$ cat src/rtl/upe_abs_arb.sv
// Purpose : round-robin arbiter sharing one combinational abs unit between NREQ operand sources.
// Latency : one cycle; a result is visible on res_* the cycle after its operand is accepted.
// Backpr. : single-entry result register; req_ready drops to zero while FULL and res_ready is low.
//
// Ports:
//   clk, rst_n            clock, asynchronous active-low reset
//   req_valid/req_ready   per-requester handshake; req_data holds requester i at [i*WIDTH +: WIDTH]
//   abs_in/abs_out        operand to / result from the shared abs unit
//   res_valid/res_ready   result handshake; res_data, res_id, res_ovf carry the registered result
module upe_abs_arb #(
  parameter int NREQ  = 4,
  parameter int WIDTH = 32,
  parameter int IDW   = 2
) (
  input  logic                  clk,
  input  logic                  rst_n,
  input  logic [NREQ-1:0]       req_valid,
  input  logic [NREQ*WIDTH-1:0] req_data,
  output logic [NREQ-1:0]       req_ready,
  output logic [WIDTH-1:0]      abs_in,
  input  logic [WIDTH-1:0]      abs_out,
  output logic                  res_valid,
  output logic [WIDTH-1:0]      res_data,
  output logic [IDW-1:0]        res_id,
  output logic                  res_ovf,
  input  logic                  res_ready
);

  localparam logic [0:0]       ST_EMPTY = 1'b0;
  localparam logic [0:0]       ST_FULL  = 1'b1;
  localparam logic [WIDTH-1:0] MOST_NEG = {1'b1, {(WIDTH-1){1'b0}}};
  localparam logic [IDW-1:0]   LAST_RST = IDW'(NREQ-1);

  logic [0:0]       state;
  logic [IDW-1:0]   last;
  logic [WIDTH-1:0] hold_q;

  logic [NREQ-1:0]  grant;
  logic [IDW-1:0]   win_id;
  logic [IDW-1:0]   idx;
  logic             win_found;
  logic [WIDTH-1:0] win_data;
  logic             can_accept;
  logic             xfer;

  assign res_valid  = (state == ST_FULL);
  // A FULL register that is being drained this cycle can take a new result on the same edge.
  assign can_accept = (state == ST_EMPTY) | (res_valid & res_ready);

  // Search from last+1 upward; NREQ is a power of two, so IDW-bit wrap is the modulo.
  // k == NREQ wraps back to last itself, so a lone requester that just won can win again.
  always_comb begin
    grant     = '0;
    win_id    = '0;
    win_found = 1'b0;
    idx       = '0;
    for (int k = 1; k <= NREQ; k++) begin
      idx = last + k[IDW-1:0];
      if (!win_found && req_valid[idx]) begin
        win_found   = 1'b1;
        win_id      = idx;
        grant[idx]  = 1'b1;
      end
    end
  end

  // grant is one-hot, so an OR-mux selects the winner's operand.
  always_comb begin
    win_data = '0;
    for (int i = 0; i < NREQ; i++) begin
      if (grant[i]) win_data = win_data | req_data[i*WIDTH +: WIDTH];
    end
  end

  assign req_ready = grant & {NREQ{can_accept}};
  assign xfer      = win_found & can_accept;
  // Keep the abs unit input steady when nobody is requesting.
  assign abs_in    = win_found ? win_data : hold_q;

  always_ff @(posedge clk or negedge rst_n) begin
    if (!rst_n) begin
      state    <= ST_EMPTY;
      last     <= LAST_RST;
      hold_q   <= '0;
      res_data <= '0;
      res_id   <= '0;
      res_ovf  <= 1'b0;
    end else begin
      if (win_found) hold_q <= win_data;
      if (xfer) begin
        res_data <= abs_out;
        res_id   <= win_id;
        res_ovf  <= (win_data == MOST_NEG);
        last     <= win_id;
        state    <= ST_FULL;
      end else if ((state == ST_FULL) && res_ready) begin
        state    <= ST_EMPTY;
      end
    end
  end

endmodule
$ cat config.mk
export PLATFORM = asap7
export DESIGN_NAME = upe_abs_arb
export DESIGN_NICKNAME = d
export VERILOG_FILES = /design/src/rtl/upe_abs_arb.sv
export SDC_FILE = /design/constraint.sdc
export NUM_CORES = 1
export LEC_CHECK = 0
export ABC_AREA = 0
export BUFFER_PORTS_ARGS = -buffer_cell BUFx2_ASAP7_75t_R
export CORE_MARGIN = 0.75
export CORE_UTILIZATION = 50
export CORNER = WC
export CTS_CLUSTER_SIZE = 12
export DETAILED_ROUTE_END_ITERATION = 6
export HOLD_SLACK_MARGIN = 8.0
export PLACE_DENSITY = 0.87
export RECOVER_POWER = 100
export SLEW_MARGIN = 20
export SYNTH_ARGS = -nofsm -noshare
export SYNTH_HDL_FRONTEND = slang
export SYNTH_SLANG_ARGS = --single-unit
$ cat constraint.sdc
# times in ps, capacitances in fF
create_clock -name clk -period 1670 [get_ports clk]
set_input_delay 83.5 -clock clk [delete_from_list [all_inputs] [get_ports clk]]
set_output_delay 83.5 -clock clk [all_outputs]
set_load 2 [all_outputs]
==> metrics.txt, run 1 <==
RSZ-0062 raised after global routing no; Syn. warnings 1; diode count 0; WP data arrival 682 ps; Leakage 710 nW; post-synthesis async set-or-reset flop share 1.00; Post-CTS Repair Setup Buffers 0; Core Area 108 um2; main area contributors after synthesis DFFASRHQNx1 (48%), AO21x1 (11%), AO222x2 (7.9%); critical path capture point type output port; slowest stage delay, CP 165 ps; Worst Max-Slew Pin Slew 337 ps; hold depth 3; Yosys reg bits 70; Sw Share 0.346; Final GP Congestion 0.584; clock transition at the registers of the reported paths a little over 50 ps; relative slew slack -0.0517; Clock Power Share 0.205; DRC violations left 0; cell-internal power 0.0000802 W; post-cts resize count 0; Seq/Total Area, Yosys 0.477; CTS tree done; Pwr per Cell Area ~1600 nW/um2; Max stage delay cell, worst path DFFASRHQNx1; Chip Width between 10 and 15 um; Synth area leader DFFASRHQNx1; share of cells above drive strength 1 0.494; Clock Path Buffers 2; MaxCap Viol Count 0; Combinational Power Share 0.427; failing checks slew limit; number of failing hold endpoints at the final stage 0; Area growth, synth to finish 39.4%; critical path, cell by cell AOI211x1, AO221x1, AND2x2, AO222x2, AO21x1, AO21x1, BUFx2; Yosys cell types 31; Reg area 26.5 um2; Die Area 145 um2; footprint of the multi-input gates 23.6 um2; Total Negative Setup Slacks 0 ps; via count 5115; Tcrit/Tclk final 0.458; post-layout min period 765 ps; Final Non-Filler Cells around 750; Mapped Avg Cell Area 0.146 um2; Startpoint Class register; # placed instances roughly 740; first-pass GRT wire length 2370 um; clock skew 8.17 ps; Net count, final approximately 840; ys flop type DFFASRHQNx1; Cells after Synth 381; vias in the first global route approximately 5000; initial drt markers 173; clock latency on the worst-skew pair 92 ps; Die H about 12 um; fmax 1310 MHz; IO Count 239; Setup CP Type register to output port; Flop pwr share 0.368; pins over their slew limit 51; synthesized area 55.7 um2; grt total ovfl 0; Num Clock Sinks 70; WL/cell 2.02 um; Antenna Nets Post-Route 0; hold buffers post-CTS 0; detailed placement HPWL between 1000 and 1500 um; largest net degree at the start of global routing 51; Worst Reg-to-Reg Cells 8; P_sw 0.0000429 W; Via density 6.78; root buffer cell BUFx2; min-delay worst type input port to register; Initial Util 0.515; DRT Pass-1 Iters 4; Top cell by count, worst path AO21x1; GRT Overall Usage 0.125; worst-path maximum fanout 33; VDD IR max 838 uV; Critical Path RT 1587 ps; FILL cells approximately 560; Num CTS Buffers 9; Port Buffers 238; Total Wirelength 1520 um; H-tree depth 3; Setup violations, final 0; status finished, violations left; top cell type's share of synthesized area 0.477; row count 38
-- metrics by stage --
step,power (W),hold slack [ps],instance area [um2],utilization,worst slack [ps]
6_report,0.000124,18.6,77.6,0.718,905
3_3_place_gp,0.0000984,78.4,75.9,0.702,1041
3_5_place_dp,0.0000991,79.1,75.9,0.702,1031
2_1_floorplan,0.0000824,40.7,58.7,-,1107
4_1_cts,0.000124,10.8,77.5,0.718,930
5_1_grt,0.000128,11.9,77.6,0.718,879
-- sequential cells by signal (all words and copies together) (netlist names) --
signal and cells:
hold_q 32, res_id 2, res_valid 1, res_ovf 1
last 2, res_data 32
-- path summary, 6_finish.rpt --
path,start,endpoint,slack (ps)
worst max register to register,last[0],res_ovf,996
max in group asynchronous,rst_n,last[0],1344
min in group asynchronous,rst_n,res_data[12],71
worst min-delay path,req_data[120],hold_q[24],19
worst min register to register,hold_q[29],hold_q[29],78
worst max-delay path,last[0],abs_in[11],905
-- power groups by stage --
stage | sequential, W | combinational [W] | clock [W]
global placement | 0.0000464 | 0.0000520 | 0
finish | 0.0000456 | 0.0000529 | 0.0000254
global route | 0.0000460 | 0.0000552 | 0.0000271
floorplan | 0.0000454 | 0.0000369 | 0
detailed placement | 0.0000466 | 0.0000525 | 0
CTS | 0.0000456 | 0.0000528 | 0.0000257
-- area by class of cell --
cell class,count,share of cell area
well taps,76,0.0286
clock buffers,14,0.0199
clock inverters,1,0.00113
multi-input cells,215,0.304
repair buffers,243,0.228
tie cells,70,0.0395
inverters,65,0.0366
flip-flops and latches,70,0.342
-- cells in the mapped netlist, drive strengths merged (6+ instances only) --
cell       number
AND2           38
AO221           9
AO21           71
AO222          25
BUF            30
INV            65
NOR2            8
DFFASRHQN      70
OA21            7
AOI21           6
OAI21          13
-- kinds of logic after synthesis --
| kind of cell | share of synthesized area |
|---|---|
| buffers and inverters | 0.0980 |
| and+or+nand+nor | 0.105 |
| AOI/OAI and AO/OA | 0.319 |
| other | 0.000786 |
| DFF | 0.477 |
-- metal layers --
layer | wire (um) | GRT usage | vias to the layer above
M1 | - | - | 1859
M2 | 493 | 0.278 | 2578
M3 | 684 | 0.230 | 535
M4 | 230 | 0.0560 | 143
M5 | 111 | 0.0594 | 0
M6 | 0 | 0 | 0
M7 | 0 | 0 | -
-- placed cells by master, fill, tap and decap left out, types with 4 or more instances in the layout --
cell type    Yosys  final
NAND2x1          4      4
AO221x1          9      9
AO32x1           4      4
AO22x1           4      4
TIEHIx1          1     70
OAI21x1         13     13
AOI21x1          6      6
AND2x2          37     38
NOR2x1           8      8
AO21x1          71     71
INVx1           64     65
OA21x2           7      7
BUFx10           0      4
OA211x2          4      4
BUFx2           18    253
AO222x2         25     25
AOI211x1         4      4
DFFASRHQNx1     70     70
-- worst max-delay path, delay by kind of cell (launching register included) --
kind	cells	cell delay [ps]
AO/OA/AOI/OAI	5	291
buffers and inverters	1	38
flip-flops	1	165
AND/OR/NAND/NOR	1	82
No activity file was read; power rests on OpenSTA's default activity.
==> run 2: changes to the inputs <==
--- a/config.mk
+++ b/config.mk
@@ -8,12 +8,12 @@
 export ABC_AREA = 0
 export BUFFER_PORTS_ARGS = -buffer_cell BUFx2_ASAP7_75t_R
 export CORE_MARGIN = 0.75
-export CORE_UTILIZATION = 50
+export CORE_UTILIZATION = 47
 export CORNER = WC
 export CTS_CLUSTER_SIZE = 12
 export DETAILED_ROUTE_END_ITERATION = 6
 export HOLD_SLACK_MARGIN = 8.0
-export PLACE_DENSITY = 0.87
+export PLACE_DENSITY = 0.83
 export RECOVER_POWER = 100
 export SLEW_MARGIN = 20
 export SYNTH_ARGS = -nofsm -noshare
==> constraint.sdc (replaced) <==
# times in ps, capacitances in fF
create_clock -name clk -period 730 [get_ports clk]
set_input_delay 36.5 -clock clk [delete_from_list [all_inputs] [get_ports clk]]
set_output_delay 36.5 -clock clk [all_outputs]
set_load 2 [all_outputs]
==> metrics.txt, run 2 (same netlist as run 1, synthesis figures left out) <==
IO Count 239 (unchanged); Tcrit/Tclk final 0.933; Worst Reg-to-Reg Cells 8 (unchanged); min-delay worst type input port to register; Pwr per Cell Area 3530 nW/um2 (+120%); root buffer cell BUFx4; Chip Width 12.4 um (+2.7%); Setup CP Type register to output port; GR peak layer M2; MaxCap Viol Count 0 (unchanged); Num Clock Sinks 70 (unchanged); largest net degree at the start of global routing 45 (-12%); DRC violations left 0 (unchanged); Area growth, synth to finish 48.4%; Top cell by count, worst path BUFx2; via count 5381 (+5.2%); initial drt markers 180 (+4.0%); R2R Path Start last[1]; Port Buffers 238 (unchanged); Total Negative Setup Slacks 0 ps (unchanged); M4 routed WL 228 um (-0.87%); CTS tree done; vias in the first global route 5294 (+6.7%); worst setup path endpoint abs_in[28]; M4 usage in global routing 0.0482 (-0.00778); WL M3 743 um (+8.6%); status completed; Regs by FF count hold_q: 32 flops, res_data: 32 flops; number of failing hold endpoints at the final stage 0 (unchanged); commonest non-fill, non-tap cell in the layout BUFx2; H-tree depth 3 (unchanged); hold depth 4 (+1); Critical Path RT 694 ps (-893 ps); WL M2 500 um (+1.4%); WP data arrival 644 ps (-37 ps); crit path launch last[1]; Total Wirelength 1590 um (+4.6%); r2r setup slk 104 ps (-893 ps); Core Area 117 um2 (+8.5%); Startpoint Class register; Net count, final 905 (+7.6%); hold_sp req_data[126]; grt M2 use 0.271 (-0.00653); Die H 12.4 um (+2.7%); Crit. path cell count 8 (+1); DRT Pass-1 Iters 4 (unchanged); grt M3 use 0.241 (+0.0113); diode count 0 (unchanged); clock transition at the registers of the reported paths 31 ps (-21 ps); share of cells above drive strength 1 0.539 (+0.0450); most frequent cells in the layout BUFx2 (306), AO21x1 (71), DFFASRHQNx1 (70), TIEHIx1 (70), INVx1 (64); Via density 6.55 (-3.5%); Worst Max-Slew Pin Slew 302 ps (-34.1 ps); pins over their slew limit 0 (-100%); slowest stage delay, CP 141 ps (-24 ps); VDD IR max 2000 uV (+140%); critical path capture point type output port; CP delay by family, top buffers and inverters; worst-path maximum fanout 21 (-36%); clock skew 5.52 ps (-2.65 ps); clock latency on the worst-skew pair 88 ps (-3 ps); GRT Overall Usage 0.124 (-0.00120); row count 40 (+5.3%); Setup violations, final 0 (unchanged); Die Area 153 um2 (+5.6%); critical path, cell by cell INVx2, AO21x1, OA211x2, BUFx2, AOI221x1, BUFx2, OAI21x1, BUFx2; Crit Reg-Reg Endpoint res_ovf; detailed placement HPWL 1220 um (-0.88%); Initial Util 0.475 (-0.0404); fmax 1470 MHz; Antenna Nets Post-Route 0 (unchanged); Leakage 777 nW (+9.5%); RSZ-0062 raised after global routing no; Max stage delay cell, worst path DFFASRHQNx1; post-layout min period 681 ps; relative slew slack 0.0548 (+0.107); Hold WS 10.8 ps (-7.80 ps); first-pass GRT wire length 2430 um (+2.5%); grt total ovfl 0 (unchanged); Clock Path Buffers 2 (unchanged); WL/cell 1.93 um (-4.0%); Final GP Congestion 0.619 (+6.0%); Num CTS Buffers 9 (unchanged); Bufs and invs on worst path 4 (+3)
## run 2: how the worst min path moves through the flow
stage | to | slack (ps)
finish | hold_q[30] | 11
global route | hold_q[30] | 8
CTS | hold_q[10] | 8
detailed placement | res_valid | 77
global placement | res_valid | 75
floorplan | last[0] | -6
## run 2: what timing repair did
| item | 4_1_cts | 5_1_grt |
|---|---|---|
| endpoints found under the setup margin | 0 | 1 |
| endpoints found under the hold margin | 93 | 3 |
| gates resized for setup | 0 | 0 |
| setup buffers | 0 | 2 |
| hold buffers | 58 | 3 |
## run 2: area by class of cell
| type | count | area, um2 |
|---|---|---|
| fillers | 561 | 34.6 |
| flip-flops and latches | 70 | 26.5 |
| multi-input cells | 215 | 23.6 |
| repair buffers | 307 | 22.6 |
| tie cells | 70 | 3.06 |
| inverters | 65 | 2.86 |
| well taps | 80 | 2.33 |
| clock buffers | 15 | 1.69 |
## run 2: through the flow
stage                     power, W  setup slack (ps)  instances   util  instance area (um2)
final                     0.000292              49.1        822  0.705                 82.6
after global placement    0.000224               109        742  0.649                 76.1
after floorplan           0.000188               167        450      -                 58.7
after detailed placement  0.000226              93.6        744  0.651                 76.3
after global routing      0.000301              21.4        822  0.705                 82.6
after CTS                 0.000290              17.6        817  0.702                 82.2
## run 2: report_power, final
group	leakage, nW	switching (W)	internal [W]	total [W]
Sequential	166	0.00000664	0.0000965	0.000103
Combinational	582	0.0000641	0.0000636	0.000128
Clock	28.5	0.0000279	0.0000320	0.0000600
## run 2: routing by layer
metal  up-vias  share of wire
M6           0              0
M7           -              0
M2        2688           0.31
M5           0          0.074
M4         169           0.14
M3         537           0.47
M1        1987              -
## run 2: worst min-delay path: stages
cell and delay [ps]:
BUFx2 24, AOI221x1 22, BUFx2 29, OAI21x1 12
==> run 3: changes to the inputs <==
--- a/config.mk
+++ b/config.mk
@@ -5,15 +5,16 @@
 export SDC_FILE = /design/constraint.sdc
 export NUM_CORES = 1
 export LEC_CHECK = 0
-export ABC_AREA = 0
+export ABC_AREA = 1
 export BUFFER_PORTS_ARGS = -buffer_cell BUFx2_ASAP7_75t_R
 export CORE_MARGIN = 0.75
-export CORE_UTILIZATION = 47
+export CORE_UTILIZATION = 52
 export CORNER = WC
+export CTS_BUF_LIST = BUFx8_ASAP7_75t_R
 export CTS_CLUSTER_SIZE = 12
 export DETAILED_ROUTE_END_ITERATION = 6
 export HOLD_SLACK_MARGIN = 8.0
-export PLACE_DENSITY = 0.83
+export PLACE_DENSITY = 0.85
 export RECOVER_POWER = 100
 export SLEW_MARGIN = 20
 export SYNTH_ARGS = -nofsm -noshare
==> metrics.txt, run 3 <==
GRT Overall Usage 0.130 (+0.00552); Seq/Total Area, Yosys 0.352 (-0.124); clock skew 4.08 ps (-1.44 ps); Final GP Congestion 0.581 (-6.1%); Core Area 142 um2 (+21%); post-synthesis async set-or-reset flop share 1.00 (unchanged); Num CTS Buffers 9 (unchanged); xor and xnor area share after synthesis 0.00426 (+0.00426); diode count 0 (unchanged); vias in the first global route 6484 (+22%); root buffer cell BUFx8; ys flop type DFFASRHQNx1; Util after Layout 0.737 (+0.0319); dpl cell area 97.0 um2 (+27%); WL/cell 1.81 um (-6.3%); Final Cell Area 105 um2 (+27%); main area contributors after synthesis DFFASRHQNx1 (35%), AOI21x1 (9.0%), INVx1 (7.7%); MaxCap Viol Count 0 (unchanged); Chip Width 13.5 um (+9.3%); RSZ-0062 raised after global routing yes; synthesized area 75.3 um2 (+35%); top cell type's share of synthesized area 0.352 (-0.124); Die Area 183 um2 (+19%); Worst Max-Slew Pin Slew 306 ps (+3.25 ps); commonest cells in the netlist INVx1 (133), DFFASRHQNx1 (70), NOR2x1 (65); Bufs and invs on worst path 2 (-2); Via density 6.34 (-3.1%); Yosys cell types 31 (unchanged); status completed; first-pass GRT wire length 3000 um (+23%); Setup WS pre-CTS 27.6 ps (-66.0 ps); slack of the critical path 19.5 ps (-29.6 ps); Net count, final 1145 (+27%); detailed placement HPWL 1520 um (+24%); Initial Util 0.529 (+0.0539); clock latency on the worst-skew pair 75 ps (-13 ps); post-layout min period 710 ps (+29.6 ps); FILL cells 761 (+36%); most frequent cell after synthesis INVx1; CTS tree done; compound-gate portion of the synthesized area 0.283 (-0.0362); via count 6793 (+26%); commonest non-fill, non-tap cell in the layout BUFx2; Setup CP Type register to output port; Area growth, synth to finish 39.3%; initial drt markers 94 (-48%); worst-path maximum fanout 7 (-67%); Die H 13.5 um (+9.3%); Tcrit/Tclk final 0.973 (+0.0405); adder-cell share of the synthesized area 0 (unchanged); relative slew slack 0.0446 (-0.0101); largest net degree at the start of global routing 44 (-2.2%); WP data arrival 674 ps (+30 ps); most frequent cells in the layout BUFx2 (289), INVx1 (134), DFFASRHQNx1 (70), TIEHIx1 (70), NOR2x1 (65); CP delay by family, top simple AND/OR/NAND/NOR gates; Syn. warnings 1 (unchanged); min-delay worst type input port to register; clock transition at the registers of the reported paths 23 ps (-8 ps); IO Count 239 (unchanged); Max stage delay cell, worst path DFFASRHQNx1; Mapped Avg Cell Area 0.124 um2 (-15%); simple-gate portion of the synthesized area 0.245 (+0.140); grt total ovfl 0 (unchanged); number of failing hold endpoints at the final stage 0 (unchanged); H-tree depth 3 (unchanged); largest family of logic cells by synthesized area compound AO/OA/AOI/OAI gates; DRC violations left 0 (unchanged); Yosys reg bits 70 (unchanged); share of cells above drive strength 1 0.412 (-0.127); Num Clock Sinks 70 (unchanged); Antenna Nets Post-Route 0 (unchanged); Regs by FF count hold_q: 32 flops, res_data: 32 flops; Total Wirelength 1940 um (+22%); Cells after Synth 607 (+59%); slowest stage delay, CP 124 ps (-17 ps); Synth area leader DFFASRHQNx1; Clock Path Buffers 2 (unchanged); pins over their slew limit 0 (unchanged); DRT Pass-1 Iters 4 (unchanged); row count 44 (+10%); critical path, cell by cell XOR2x2, OAI21x1, NAND2x2, NOR3x2, NAND3x2, NAND2x2, BUFx4f, AOI22x1, AND2x2, OAI21x1, BUFx2; Critical Path RT 694 ps (about the same); critical path capture point type output port; fmax 1410 MHz (-4.2%); Setup violations, final 0 (unchanged); Startpoint Class register; Port Buffers 238 (unchanged)
run 3: changes by cell type after synthesis, moves of 6 or more:
cell | previous run | this run
AND2x2 | 37 | 45
AO21x1 | 71 | 58
AO221x1 | 9 | 1
AO222x2 | 25 | 0
AOI21x1 | 6 | 58
AOI22x1 | 0 | 30
INVx1 | 64 | 133
NAND2x1 | 4 | 45
NAND2x2 | 0 | 6
NOR2x1 | 8 | 65
OAI21x1 | 13 | 34
run 3: worst register-to-register path, delay by kind of cell, from the launching register on:
kind            cells  stage delay (ps)
buf+inv             5              262
compound gates      3               83
flops               1               93
simple gates        5              220
run 3: cell families (layout without fill, tap and decap cells):
kind of cell / after synthesis / count (layout)
compound gates: 189 / 189
simple gates: 184 / 184
buf+inv: 161 / 468
flops: 70 / 70
xor+xnor: 2 / 2
other cells: 1 / 70
run 3: timing repair:
item | in CTS | in global routing
endpoints found under the setup margin | 32 | 32
resized for setup | 16 | 10
gates cloned | 0 | 1
hold buffers | 34 | 0
setup buffers | 17 | 9
pin swaps | 5 | 12
hold endpoints to repair | 73 | 0
run 3: final timing paths:
| kind | start | to | slack (ps) | cells past startpoint |
|---|---|---|---|---|
| setup / recovery | last[1] | abs_in[30] | 20 | 11 |
| hold / removal | abs_out[29] | res_data[29] | 15 | 3 |
| setup reg to reg | last[0] | res_data[7] | 43 | 13 |
| hold reg to reg | hold_q[29] | hold_q[29] | 78 | 1 |
| max in group asynchronous | rst_n | res_data[5] | 463 | 3 |
| min in group asynchronous | rst_n | res_data[16] | 44 | 2 |
run 3: routing by layer:
metal / wire length [um] / share of wire / GRT usage / vias up
M1: - / - / - / 2570
M4: 251 / 0.13 / 0.0310 / 145
M7: 0 / 0 / 0 / -
M3: 940 / 0.48 / 0.264 / 602
M2: 631 / 0.32 / 0.288 / 3476
M6: 0 / 0 / 0 / 0
M5: 119 / 0.061 / 0.0483 / 0
run 3: through the flow:
stage	hold WS (ps)	TNS (ps)	instances
6_report	15.5	0	1071
3_3_place_gp	72.7	0	994
4_1_cts	14.9	0	1061
2_1_floorplan	-6.34	0	676
5_1_grt	13.0	-38.1	1071
3_5_place_dp	73.2	0	994
run 3: layout make-up:
cell class              instances  area (um2)  share of cell area
inverters                     136        6.04              0.0575
well taps                      88        2.57              0.0245
repair buffers                316        24.3               0.232
flip-flops and latches         70        26.5               0.253
clock inverters                 6       0.452             0.00431
clock buffers                  10        1.75              0.0167
tie cells                      70        3.06              0.0292
multi-input cells             375        40.2               0.383
Power of run 3 is not shown: default switching activity piles up to over one toggle a cycle in this logic, so the estimate is an artifact.
